## config.mk

```make
export PLATFORM = asap7
export DESIGN_NAME = lite16_lsu
export DESIGN_NICKNAME = d
export VERILOG_FILES = /design/src/rtl/lite16_lsu.sv
export SDC_FILE = /design/constraint.sdc
export NUM_CORES = 1
export LEC_CHECK = 0
export BUFFER_PORTS_ARGS = -buffer_cell BUFx3_ASAP7_75t_R
export CAP_MARGIN = 40
export CORE_MARGIN = 2.5
export CORE_UTILIZATION = 48
export CORNER = BC
export CTS_BUF_LIST = BUFx8_ASAP7_75t_R
export DETAILED_ROUTE_END_ITERATION = 10
export PLACE_DENSITY = 0.76
export REMOVE_ABC_BUFFERS = 1
export SETUP_SLACK_MARGIN = 20.0
export SYNTH_ARGS = -nofsm -noshare
export SYNTH_HDL_FRONTEND = slang
export SYNTH_SLANG_ARGS = --single-unit
```

## constraint.sdc

```tcl
# times in ps, capacitances in fF
create_clock -name clk -period 230 [get_ports clk]
set_clock_uncertainty 20 [all_clocks]
set_input_delay 23 -clock clk [delete_from_list [all_inputs] [get_ports clk]]
set_output_delay 23 -clock clk [all_outputs]
set_load 2 [all_outputs]
```

## src/rtl/lite16_lsu.sv

```systemverilog
`default_nettype none
// ============================================================================
// Module   : lite16_lsu
// Brief    : LITE-16 load/store unit; forms base+offset addresses, drives the
//            data RAM and returns load data over a valid/ready handshake.
// Revision : 1.0
// ============================================================================
module lite16_lsu #(
    parameter int          OFF_W     = 6,
    parameter int          RD_W      = 4,
    parameter int unsigned MEM_WORDS = 65536
) (
    input  logic             clk,
    input  logic             rst,
    input  logic             req_valid,
    output logic             req_ready,
    input  logic             req_store,
    input  logic [15:0]      req_base,
    input  logic [OFF_W-1:0] req_off,
    input  logic [15:0]      req_wdata,
    input  logic [RD_W-1:0]  req_rd,
    output logic [15:0]      mem_address,
    output logic [15:0]      mem_data_in,
    output logic             mem_store,
    output logic             mem_load,
    input  logic [15:0]      mem_data_out,
    output logic             wb_valid,
    input  logic             wb_ready,
    output logic [RD_W-1:0]  wb_rd,
    output logic [15:0]      wb_data,
    output logic             fault
);

    localparam logic [2:0] S_IDLE    = 3'd0;
    localparam logic [2:0] S_STORE   = 3'd1;
    localparam logic [2:0] S_LOAD    = 3'd2;
    localparam logic [2:0] S_CAPTURE = 3'd3;
    localparam logic [2:0] S_RESP    = 3'd4;

    logic [2:0]      r_state;
    logic [2:0]      w_next;
    logic [15:0]     r_mem_address;
    logic [15:0]     r_mem_data_in;
    logic [RD_W-1:0] r_rd;
    logic [RD_W-1:0] r_wb_rd;
    logic [15:0]     r_wb_data;
    logic            r_fault;

    logic [15:0]     w_off_ext;
    logic [15:0]     w_ea;
    logic            w_accept;
    logic            w_in_range;

    assign w_off_ext  = {{(16-OFF_W){req_off[OFF_W-1]}}, req_off};
    assign w_ea       = req_base + w_off_ext;
    assign w_accept   = req_valid && (r_state == S_IDLE);
    assign w_in_range = {16'd0, w_ea} < MEM_WORDS;

    always_comb begin
        w_next = r_state;
        case (r_state)
            S_IDLE: begin
                if (w_accept && w_in_range) begin
                    w_next = req_store ? S_STORE : S_LOAD;
                end
            end
            S_STORE:   w_next = S_IDLE;
            S_LOAD:    w_next = S_CAPTURE;
            S_CAPTURE: w_next = S_RESP;
            S_RESP: begin
                if (wb_ready) begin
                    w_next = S_IDLE;
                end
            end
            default:   w_next = S_IDLE;
        endcase
    end

    // Address/data registers only move on a legal accept so they hold otherwise.
    always_ff @(posedge clk) begin
        if (rst) begin
            r_state       <= S_IDLE;
            r_mem_address <= 16'd0;
            r_mem_data_in <= 16'd0;
            r_rd          <= '0;
            r_wb_rd       <= '0;
            r_wb_data     <= 16'd0;
            r_fault       <= 1'b0;
        end else begin
            r_state <= w_next;
            r_fault <= w_accept && !w_in_range;
            if (w_accept && w_in_range) begin
                r_mem_address <= w_ea;
                r_rd          <= req_rd;
                if (req_store) begin
                    r_mem_data_in <= req_wdata;
                end
            end
            if (r_state == S_CAPTURE) begin
                r_wb_data <= mem_data_out;
                r_wb_rd   <= r_rd;
            end
        end
    end

    // RAM strobes are gated by rst so an in-flight access aborts in that cycle.
    assign req_ready   = (r_state == S_IDLE);
    assign mem_store   = (r_state == S_STORE) && !rst;
    assign mem_load    = (r_state == S_LOAD) && !rst;
    assign mem_address = r_mem_address;
    assign mem_data_in = r_mem_data_in;
    assign wb_valid    = (r_state == S_RESP);
    assign wb_rd       = r_wb_rd;
    assign wb_data     = r_wb_data;
    assign fault       = r_fault;

endmodule
`default_nettype wire

```

=== Word level (Yosys, flattened, before mapping) ===
Cells that the tools add are included.

* $add $sub $neg: 1
* Equal/unequal tests: 6
* Mux-type cells: 4
* Reduce and logical (&&, ||, !) cells: 7

{| class="wikitable"
|+ Operator list
! kind !! number
|-
| adder 16 bit || 1
|-
| case mux 3 bit (4 select lines) || 1
|-
| equality test 3 x 2 -> 1 bit (second input constant) || 2
|-
| two-way mux 3 bit || 2
|-
| inequality test 2 x 1 -> 1 bit (second input constant) || 2
|-
| AND reduction 2 bit || 2
|-
| equality test 3 x 1 -> 1 bit (second input constant) || 1
|-
| equality test 3 bit (second input constant) || 1
|-
| logical AND 1 bit || 3
|-
| zero test 3 bit || 1
|-
| two-way mux 2 bit || 1
|-
| zero test 1 bit || 1
|}

* Register bits after elaboration: 59
* Input port bits: 63
* Output and inout bits: 57
* Word-level logic and storage cells: 24

=== Logic depth before layout (Yosys ltp) ===
Gate-level depths: netlist of run 1.

* Word-level depth: 4
* Depth in mapped cells: 9
* Depth with buffers taken out: 9

=== Worst setup path after synthesis of run 1 ===
OpenSTA, ideal clock, no wires.

* Kind: input -> register
* Start: input port req_base[0]
* End: register r_mem_address[12] (netlist: mem_address[12])
* Setup time: 8.9 ps
* Arrival time: 191.4 ps
* Required time: 201.1 ps
* Slack: 9.7 ps
* Stages: 9
* Path buffers: 0
* Cell sequence: AND2x2 -> FAx1 -> INVx1 -> MAJx2 -> OA21x2 -> AO32x1 -> OA22x2 -> AND5x1 -> OR3x1

* Cells in the longest elaborated chain, start to end: 1

{| class="wikitable"
|+ Ends and longest elaborated chain
! element !! line !! source
|-
| start: declaration || 18 || <nowiki>input logic [15:0] req_base,</nowiki>
|-
| adder 16 bit || 55 || <nowiki>assign w_ea = req_base + w_off_ext;</nowiki>
|-
| end signal: assignment || 93 || <nowiki>r_mem_address <= w_ea;</nowiki>
|-
| end: declaration || 42 || <nowiki>logic [15:0] r_mem_address;</nowiki>
|}

Every way passes these cells.
A chain may end at the register's enable or synchronous reset.

=== Final worst setup path of run 1 ===
* Start: register r_state[0]
* End: output port req_ready

* Cells in the longest elaborated chain, start to end: 1

{| class="wikitable"
|+ Ends and longest elaborated chain
! element !! line !! source
|-
| start: declaration || 40 || <nowiki>logic [2:0] r_state;</nowiki>
|-
| start signal: assignment || 90 || <nowiki>r_state <= w_next;</nowiki>
|-
| zero test 3 bit || 107 || <nowiki>assign req_ready = (r_state == S_IDLE);</nowiki>
|-
| end: declaration || 16 || <nowiki>output logic req_ready,</nowiki>
|}

Every way passes these cells.

==> results.json, run 1 <==
{
  "run_status": "finished clean",
  "critical_path_class": "register to output pin",
  "async_set_or_reset_flop_fraction_in_the_synthesized_netlist": 0,
  "place.gp.congestion": 0.540,
  "sw_frac_of_total": 0.259,
  "clkSlewWorstSetupHoldPaths_ps": 10,
  "netlist_instances": 397,
  "tritoncts.num_buffers": 9,
  "register_area_sq_um": 17.2,
  "total_number_of_placement_rows": 36,
  "worst_hold_slack_ps": 2.07,
  "dpl.cell_count": 576,
  "detailedRoute.firstIterationViolations": 103,
  "worst_setup_path_endpoint": "req_ready",
  "design.core.area_sq_um": 96.6,
  "dpl_worst_slack_ps": -7.08,
  "clock_latency_ps": 38,
  "routed_wirelength_microns": 1290,
  "timing.final.setup_violations": 0,
  "combined_area_of_all_synthesized_cells_sq_um": 48.3,
  "static-leakage-power_nw": 44.9,
  "hold_viol_final": 0,
  "worst_setup_path_startpoint": "r_state[0]",
  "globalRoute.totalOverflow": 0,
  "slew_violations": 0,
  "area_leader_netlist": "DFFHQNx1_ASAP7_75t_R",
  "power.share.sequential": 0.379,
  "reg2reg_setup_slack_ps": 32,
  "dr_total_vias": 4218,
  "worst-path-max-fanout": 10,
  "pwr-share-clk": 0.318,
  "yosysWarnings": 1,
  "cts_sinks": 59,
  "share_of_layout_cells_above_drive_strength_1": 0.573,
  "finalCriticalPeriod_ps": 201,
  "timing.fmax_mhz": 4980,
  "grt_pass1_vias": 3923,
  "critPathLaunchType": "register",
  "final_sum_of_negative_setup_slack_ps": 0,
  "critPathRequiredTime_ps": 187,
  "multi_input_comb_area_sq_um": 25.3,
  "finalNetCount": 653,
  "io_pins": 120,
  "die_x_microns": 15.0,
  "synthDominantCellAreaShare": 0.356,
  "grt_setup_unrepaired": "no",
  "synth.top_cells.by_count": "INVx1_ASAP7_75t_R (74), DFFHQNx1_ASAP7_75t_R (59), OA211x2_ASAP7_75t_R (52)",
  "post-route-cell-area_sq_um": 67.6,
  "power_report.internal_total_mw": 0.883,
  "cts_max_path_buffers": 2,
  "detail_route.drc_violations": 0,
  "clockRootBuffer": "BUFx8_ASAP7_75t_R",
  "detailed_place.area_sq_um": 60.0,
  "dp_hpwl_microns": 964,
  "vdd_drop_max_uv": 6920,
  "io_buffers": 118,
  "die_height_microns": 15.0,
  "r2r_start": "r_state[0]",
  "finalNonFillerCells": 664,
  "worstReg2RegEnd": "mem_data_in[2]",
  "tritoncts": "built",
  "critical_path.endpoint_type": "output pin",
  "initial_core_utilization": 0.500,
  "grt_first_pass_wirelength_microns": 1990,
  "slew-limit-headroom": 0.754,
  "clock_tree.htree_level_count": 3,
  "worstRegToRegCells": 5,
  "worst_pin_slew_ps": 78.8,
  "final.setup.worst_slack_ps": 29.1,
  "grt_start_max_net_pins": 25,
  "timing.max_cap.violations": 0,
  "synth_ff_type": "DFFHQNx1_ASAP7_75t_R",
  "yosysMostFrequentCell": "INVx1_ASAP7_75t_R",
  "groute.usage.overall": 0.0671,
  "avgViaCountPerCell": 6.35,
  "die_area_sq_um": 226,
  "synth.ff_latch_count": 59,
  "cp_data_arrival_time_ps": 158,
  "insertedDiodeCount": 0,
  "p_sw_mw": 0.308,
  "synth_sequential_area_ratio": 0.356,
  "power-per-cell-area_mw_per_mm2": 17600,
  "area_delta_synth_final_pct": 40.1,
  "post-cts-setup-buffers": 0,
  "fraction_of_the_cycle_the_final_worst_path_needs": 0.874,
  "holdCritPathClass": "input port to register",
  "synth.area.top_cells": "DFFHQNx1_ASAP7_75t_R (36%), OA211x2_ASAP7_75t_R (13%), AO21x1_ASAP7_75t_R (6.7%)",
  "avgRoutedWirePerCell_microns": 1.94,
  "avgSynthCellArea_sq_um": 0.122,
  "router_iterations_before_antenna_repair": 4,
  "power_frac_comb": 0.303,
  "fillCellCount": 488,
  "yosys.cell_types.count": 36,
  "ant_nets": 0
}
-- logic make-up after synthesis --
group	count (synthesis)	synth area share
fa+ha+maj	4	0.0124
buf+inv	105	0.119
compound gates	123	0.282
other cells	1	0.000906
simple gates	83	0.155
flops	59	0.356
xor+xnor	22	0.0734
-- how the worst min path moves through the flow --
stage                         start             end  slack, ps  depth (start not counted)
after detailed placement        rst      r_state[2]         18                          2
after global placement          rst      r_state[2]         18                          2
after floorplan                 rst  mem_address[7]         -2                          1
final                     req_rd[1]         r_rd[1]          2                          3
after CTS                 req_rd[3]         r_rd[3]        0.3                          3
after global routing      req_rd[1]         r_rd[1]          2                          3
-- per-stage QoR --
step	utilization	power (mW)
final	0.700	1.19
after global placement	0.621	0.792
after floorplan	-	0.667
after global routing	0.700	1.22
after detailed placement	0.621	0.794
after CTS	0.699	1.19
-- worst max-delay path: stages (launching register included) --
cell                  delay [ps]
DFFHQNx1_ASAP7_75t_R          48
AND3x2_ASAP7_75t_R            31
BUFx3_ASAP7_75t_R             22
BUFx3_ASAP7_75t_R             17
-- per-layer routing --
metal  GRT usage  routed length, microns  vias to the layer above
M6             0                       0                        0
M5        0.0357                     100                        2
M7             0                       0                        -
M2         0.138                     483                     2173
M3         0.129                     579                      255
M4        0.0266                     124                       70
M1             -                       -                     1718
-- cell usage in the layout (no fill, tap or decap) --
cell type             synthesis  final
AO221x2_ASAP7_75t_R           1      1
AND5x1_ASAP7_75t_R            2      2
MAJx2_ASAP7_75t_R             3      3
DFFHQNx1_ASAP7_75t_R         59     59
AO32x1_ASAP7_75t_R            5      5
AND4x1_ASAP7_75t_R            4      4
OA211x2_ASAP7_75t_R          52     52
AND3x2_ASAP7_75t_R            0      1
OR3x1_ASAP7_75t_R            12     12
NOR2x1_ASAP7_75t_R            7      7
OR2x2_ASAP7_75t_R             9      9
AND3x1_ASAP7_75t_R            7      6
AOI21x1_ASAP7_75t_R           3      3
XNOR2x2_ASAP7_75t_R          15     15
AO21x2_ASAP7_75t_R            1      1
NAND2x1_ASAP7_75t_R          26     26
XOR2x2_ASAP7_75t_R            6      6
AND2x2_ASAP7_75t_R            8      8
BUFx8_ASAP7_75t_R             0     12
INVx2_ASAP7_75t_R             0      1
OAI21x1_ASAP7_75t_R           1      1
INVx1_ASAP7_75t_R            74     74
AO21x1_ASAP7_75t_R           37     37
AOI221x1_ASAP7_75t_R          2      2
BUFx3_ASAP7_75t_R             1    136
INVx4_ASAP7_75t_R             1      1
FAx1_ASAP7_75t_R              1      1
OA21x2_ASAP7_75t_R           13     13
BUFx6f_ASAP7_75t_R            3      1
INVx3_ASAP7_75t_R             0      1
OA31x2_ASAP7_75t_R            1      1
XOR2x1_ASAP7_75t_R            1      1
AO22x1_ASAP7_75t_R            3      3
OR4x1_ASAP7_75t_R             7      7
OR3x2_ASAP7_75t_R             1      1
OA22x2_ASAP7_75t_R            1      1
TIELOx1_ASAP7_75t_R           1      1
AO221x1_ASAP7_75t_R           2      2
BUFx2_ASAP7_75t_R            26     74
AO211x2_ASAP7_75t_R           1      1
-- repair_timing --
action / 4_1_cts / 5_1_grt
setup endpoints to repair: 0 / 1
gates resized for setup: 0 / 1
hold endpoints to repair: 39 / 1
hold buffers: 73 / 1
-- power groups by stage --
| stage | clock, mW | combinational, mW | sequential [mW] |
|---|---|---|---|
| after detailed placement | 0 | 0.332 | 0.462 |
| after global routing | 0.395 | 0.378 | 0.452 |
| after CTS | 0.382 | 0.362 | 0.451 |
| after global placement | 0 | 0.330 | 0.462 |
| final | 0.379 | 0.361 | 0.451 |
| after floorplan | 0 | 0.205 | 0.461 |
-- state kept, by name, indices dropped and copies added (netlist names) --
| register | cells |
|---|---|
| mem_address | 16 |
| mem_data_in | 16 |
| wb_data | 16 |
| r_rd | 4 |
| wb_rd | 4 |
| r_state | 3 |
-- cell type report --
class                           instances  area share
Multi-Input combinational cell        232       0.374
Tie cell                                1    0.000647
Sequential cell                        59       0.254
Clock inverter                          2     0.00194
Clock buffer                           12      0.0310
Tap cell                               72      0.0310
Timing Repair Buffer                  211       0.258
Inverter                               75      0.0492
(Power assumes the default switching activity.)
==> inputs of run 2 (changes only) <==
--- a/config.mk
+++ b/config.mk
@@ -12,7 +12,7 @@
 export CORNER = BC
 export CTS_BUF_LIST = BUFx8_ASAP7_75t_R
 export DETAILED_ROUTE_END_ITERATION = 10
-export PLACE_DENSITY = 0.76
+export PLACE_DENSITY = 0.83
 export REMOVE_ABC_BUFFERS = 1
 export SETUP_SLACK_MARGIN = 20.0
 export SYNTH_ARGS = -nofsm -noshare
==> run 2 against run 1 <==
  * Worst setup slack worse by 0.83 ps
  * Critical path type is now register to register
  * Utilization up 0.15 points
  * Sequential power hardly changed
  * Cell area rose by 0.22%
  * Die area unchanged
  * First-iteration DRC count decreased by 17%
  * Critical path depth up 3
  * Worst hold slack gained 2.2 ps
  * Count of clock-buffer cells in the layout decreased by 1
  * Final cell count is 0.60% higher
  * Wire length is 1.6% higher
  * Global-route usage up 0.17 points
==> results.json, run 2 (same netlist as run 1, synthesis figures left out) <==
{
  "clock_tree.htree_level_count": 3,
  "dp_hpwl_microns": 984,
  "timing.fmax_mhz": 4960,
  "detailedRoute.firstIterationViolations": 86,
  "m2Wirelength_microns": 467,
  "tritoncts.num_buffers": 9,
  "die_area_sq_um": 226,
  "worst_setup_path_startpoint": "r_state[0]",
  "io_buffers": 118,
  "area_delta_synth_final_pct": 40.4,
  "slew_violations": 0,
  "design.core.area_sq_um": 96.6,
  "timing.max_cap.violations": 0,
  "total_number_of_placement_rows": 36,
  "r2r_start": "r_state[0]",
  "clkSlewWorstSetupHoldPaths_ps": 11,
  "place.gp.congestion": 0.524,
  "die_x_microns": 15.0,
  "worst_pin_slew_ps": 83.0,
  "highest_count_cells_in_the_layout_ignoring_fill_and_taps": "BUFx3_ASAP7_75t_R (138), INVx1_ASAP7_75t_R (76), BUFx2_ASAP7_75t_R (75)",
  "worstRegToRegCells": 6,
  "worst_setup_path_endpoint": "mem_address[7]",
  "die_height_microns": 15.0,
  "run_status": "finished clean",
  "avgRoutedWirePerCell_microns": 1.96,
  "finalNetCount": 656,
  "dr_total_vias": 4239,
  "detail_route.drc_violations": 0,
  "cts_max_path_buffers": 2,
  "slew-limit-headroom": 0.741,
  "insertedDiodeCount": 0,
  "ant_nets": 0,
  "grt_setup_unrepaired": "no",
  "reg2reg_setup_slack_ps": 28,
  "clockRootBuffer": "BUFx8_ASAP7_75t_R",
  "worst-path-max-fanout": 10,
  "timing.hold.worst.start": "req_base[2]",
  "router_iterations_before_antenna_repair": 4,
  "final_common_cell": "BUFx3_ASAP7_75t_R",
  "tritoncts": "built",
  "final_core_util": 0.702,
  "clock_latency_ps": 39,
  "m4_length_microns": 156,
  "grt_start_max_net_pins": 28,
  "final.setup.worst_slack_ps": 28.2,
  "grt_first_pass_wirelength_microns": 2040,
  "critical_path.endpoint_type": "register",
  "critPathRequiredTime_ps": 241,
  "globalRoute.totalOverflow": 0,
  "cp_data_arrival_time_ps": 213,
  "finalCriticalPeriod_ps": 202,
  "worstReg2RegEnd": "mem_address[7]",
  "m3WireLength_microns": 609,
  "cts_sinks": 59,
  "critPathLaunchType": "register",
  "critical_path_class": "register to register",
  "holdCritPathClass": "input port to register",
  "static-leakage-power_nw": 45.0,
  "share_of_layout_cells_above_drive_strength_1": 0.570,
  "avgViaCountPerCell": 6.35,
  "dpl_worst_slack_ps": -7.08,
  "power_mw": 1.18,
  "routed_wirelength_microns": 1310,
  "timing.final.setup_violations": 0,
  "grt_pass1_vias": 4110,
  "fraction_of_the_cycle_the_final_worst_path_needs": 0.877,
  "power-per-cell-area_mw_per_mm2": 17400,
  "initial_core_utilization": 0.500,
  "vdd_drop_max_uv": 7460,
  "hold_viol_final": 0,
  "io_pins": 120,
  "groute.usage.overall": 0.0688
}
run 2: cell types whose count changed in the layout (fill, tap and decap cells not counted):
cell                delta
BUFx8_ASAP7_75t_R      -1
AND3x1_ASAP7_75t_R     +1
INVx1_ASAP7_75t_R      +2
AND3x2_ASAP7_75t_R     -1
BUFx2_ASAP7_75t_R      +1
BUFx3_ASAP7_75t_R      +2
run 2: worst min path at each step:
stage / depth (start not counted) / to
after floorplan: 1 / mem_address[7]
after global placement: 2 / mem_address[7]
after detailed placement: 2 / mem_address[7]
after CTS: 3 / r_rd[2]
after global routing: 3 / mem_address[2]
final: 3 / mem_address[2]
run 2: worst max-delay path, stage by stage, from the launching register on:
cell	delay, ps
DFFHQNx1_ASAP7_75t_R	48
AND3x1_ASAP7_75t_R	30
NAND2x1_ASAP7_75t_R	25
BUFx3_ASAP7_75t_R	27
AO21x1_ASAP7_75t_R	20
AOI21x1_ASAP7_75t_R	8
BUFx2_ASAP7_75t_R	14
run 2: cell type report:
class / count / area, sq um
multi-input combinational: 232 / 25.3
clock buffer: 11 / 1.92
fill: 454 / 28.8
clock inverter: 4 / 0.219
inverter: 75 / 3.32
timing repair buffer: 214 / 17.7
tie: 1 / 0.0437
sequential: 59 / 17.2
tap: 72 / 2.10
run 2: where the power goes:
group | internal (mW) | switching [mW]
sequential | 0.438 | 0.0133
clock | 0.220 | 0.143
combinational | 0.210 | 0.155
total | 0.868 | 0.311
run 2: routing by layer:
layer,vias to the layer above,GRT usage,part of all wire
M4,73,0.0363,0.12
M5,2,0.0269,0.057
M1,1724,-,-
M3,285,0.136,0.47
M6,0,0,0
M7,-,0,0
M2,2155,0.137,0.36
run 2: repair_timing:
| item | CTS | global route |
|---|---|---|
| hold endpoints to repair | 40 | 1 |
| setup buffers | 0 | 0 |
| hold buffers | 74 | 1 |
| resized for setup | 0 | 0 |
| endpoints found under the setup margin | 0 | 0 |
run 2: metrics by stage:
stage	cell area, sq um	std cells	hold WS [ps]	TNS (ps)
after CTS	67.7	667	0.124	0
final	67.8	668	4.26	0
after floorplan	45.8	367	-2.27	-479
after global placement	60.2	578	18.7	-8.28
after detailed placement	60.2	578	18.8	-17.0
after global routing	67.8	668	4.06	0
==> inputs of run 3 (changes only) <==
==> constraint.sdc (replaced) <==
# times in ps, capacitances in fF
create_clock -name clk -period 230 [get_ports clk]
set_clock_uncertainty 20 [all_clocks]
set_input_delay 34.5 -clock clk [delete_from_list [all_inputs] [get_ports clk]]
set_output_delay 34.5 -clock clk [all_outputs]
set_load 2 [all_outputs]
==> run 3 against run 2 <==
  * Clock power shrank 5.5%
  * Critical path type is now input port to register
  * Critical endpoint is now mem_address[12]
  * Utilization down 2.0 points
  * Register-to-register slack hardly changed
  * Non-clock buffer count decreased by 29
  * Sequential power hardly changed
==> results.json, run 3 (same netlist as run 1, synthesis figures left out) <==
{
  "routed_wirelength_microns": 1260,
  "final_common_cell": "BUFx3_ASAP7_75t_R",
  "tritoncts.num_buffers": 9,
  "power_frac_comb": 0.312,
  "critical-path-slowest-cell": "AO32x1_ASAP7_75t_R",
  "area_delta_synth_final_pct": 36.5,
  "critical_path_class": "input port to register",
  "clkSlewWorstSetupHoldPaths_ps": 10,
  "timing.fmax_mhz": 4890,
  "reg2reg_setup_slack_ps": 29,
  "critical_path.max_stage_delay_ps": 25,
  "grt_first_pass_wirelength_microns": 1930,
  "worst_setup_path_endpoint": "mem_address[12]",
  "cp_data_arrival_time_ps": 219,
  "die_x_microns": 15.0,
  "worst_pin_slew_ps": 80.6,
  "io_buffers": 118,
  "register_area_sq_um": 17.2,
  "r2r_start": "r_state[2]",
  "finalNetCount": 627,
  "run_status": "finished clean",
  "clockRootBuffer": "BUFx8_ASAP7_75t_R",
  "m2Wirelength_microns": 474,
  "m4_length_microns": 135,
  "finalCriticalPeriod_ps": 205,
  "timing.max_cap.violations": 0,
  "clock_latency_ps": 40,
  "place.gp.congestion": 0.516,
  "share_of_layout_cells_above_drive_strength_1": 0.553,
  "critPathLaunchType": "input port",
  "worst_setup_path_startpoint": "req_base[0]",
  "power_mw": 1.15,
  "static-leakage-power_nw": 44.2,
  "slew_violations": 0,
  "crit_buf_inv": 2,
  "pwr-share-clk": 0.298,
  "cts_max_path_buffers": 2,
  "grt_pass1_vias": 3874,
  "die_area_sq_um": 226,
  "initial_core_utilization": 0.500,
  "timing.hold.worst.start": "rst",
  "worstReg2RegEnd": "mem_data_in[5]",
  "grt_start_max_net_pins": 26,
  "total_number_of_placement_rows": 36,
  "groute.usage.overall": 0.0653,
  "post-route-cell-area_sq_um": 65.9,
  "p_sw_mw": 0.309,
  "fraction_of_the_cycle_the_final_worst_path_needs": 0.890,
  "cp_top_family": "compound AO/OA/AOI/OAI gates",
  "timing.final.setup_violations": 0,
  "fillCellCount": 478,
  "die_height_microns": 15.0,
  "detailed_place.area_sq_um": 61.3,
  "cts_sinks": 59,
  "slew-limit-headroom": 0.748,
  "detail_route.drc_violations": 0,
  "holdCritPathClass": "input port to register",
  "tritoncts": "built",
  "router_iterations_before_antenna_repair": 4,
  "power.share.sequential": 0.390,
  "detailedRoute.firstIterationViolations": 128,
  "crit_path_cell_trace": "BUFx3 > AND2x2 > FAx1 > INVx1 > MAJx2 > OA21x2 > AO32x1 > OA22x2 > AND5x1 > OR3x1",
  "highest_count_cells_in_the_layout_ignoring_fill_and_taps": "BUFx3_ASAP7_75t_R (148), INVx1_ASAP7_75t_R (75), DFFHQNx1_ASAP7_75t_R (59)",
  "m3WireLength_microns": 570,
  "ant_nets": 0,
  "multi_input_comb_area_sq_um": 25.3,
  "dp_hpwl_microns": 1000,
  "avgRoutedWirePerCell_microns": 1.97,
  "globalRoute.totalOverflow": 0,
  "power_report.internal_total_mw": 0.846,
  "power-per-cell-area_mw_per_mm2": 17500,
  "insertedDiodeCount": 0,
  "grt_setup_unrepaired": "no",
  "avgViaCountPerCell": 6.39,
  "critical_path_cell_count": 10,
  "post-cts-setup-buffers": 0,
  "worstRegToRegCells": 5,
  "clock_tree.htree_level_count": 3,
  "vdd_drop_max_uv": 6650,
  "critPathRequiredTime_ps": 245,
  "critical_path.endpoint_type": "register",
  "sw_frac_of_total": 0.268,
  "io_pins": 120,
  "design.core.area_sq_um": 96.6,
  "dr_total_vias": 4076,
  "hold_viol_final": 0,
  "worst-path-max-fanout": 3
}
[run 3: cell types whose count changed in the layout (fill, tap and decap cells not counted)]
cell,before,now
AND3x1_ASAP7_75t_R,7,6
NAND2x1_ASAP7_75t_R,26,25
BUFx2_ASAP7_75t_R,75,34
NAND2x2_ASAP7_75t_R,0,1
INVx1_ASAP7_75t_R,76,75
AND3x2_ASAP7_75t_R,0,1
BUFx3_ASAP7_75t_R,138,148
BUFx6f_ASAP7_75t_R,1,3
BUFx8_ASAP7_75t_R,11,10
INVx2_ASAP7_75t_R,1,2
[run 3: tightest hold or removal path: stages]
cell	delay, ps
BUFx2_ASAP7_75t_R	10
BUFx3_ASAP7_75t_R	17
AOI21x1_ASAP7_75t_R	8
[run 3: power groups by stage]
stage	Sequential (mW)	Combinational [mW]	Clock, mW
CTS	0.451	0.361	0.347
global placement	0.461	0.342	0
global route	0.452	0.376	0.361
finish	0.451	0.360	0.344
floorplan	0.461	0.205	0
detailed placement	0.462	0.346	0
[run 3: metrics by stage]
stage	cells	hold WS (ps)	setup TNS [ps]	setup slack [ps]	utilization
after floorplan	367	9.23	-480	-21.4	-
after global placement	590	25.7	-74.5	-15.6	0.635
after detailed placement	590	28.3	-89.6	-17.0	0.635
after CTS	638	0.719	0	20.8	0.681
after global routing	638	0.741	0	22.6	0.682
final	638	1.67	0	25.3	0.682
[run 3: metal layers]
metal,vias to the layer above,track usage,share of wire
M1,1665,-,-
M2,2089,0.138,0.38
M3,243,0.120,0.45
M4,77,0.0316,0.11
M5,2,0.0304,0.061
M6,0,0,0
M7,-,0,0
[run 3: cell type report]
cell class,count,share of cell area
repair buffers,185,0.241
clock buffers,10,0.0266
well taps,72,0.0319
inverters,75,0.0505
flip-flops and latches,59,0.261
multi-input cells,232,0.385
tie cells,1,0.000664
clock inverters,4,0.00354
[run 3: worst min-delay path by stage]
stage	cells past startpoint	to
2_1_floorplan	1	mem_address[7]
3_3_place_gp	2	mem_address[7]
3_5_place_dp	2	mem_address[7]
4_1_cts	3	mem_address[7]
5_1_grt	3	mem_address[7]
6_report	3	mem_address[7]
[run 3: repair_timing]
action / in CTS / in global routing
endpoints found under the hold margin: 36 / 0
hold buffers: 34 / 0
endpoints found under the setup margin: 0 / 6
gates resized for setup: 0 / 2
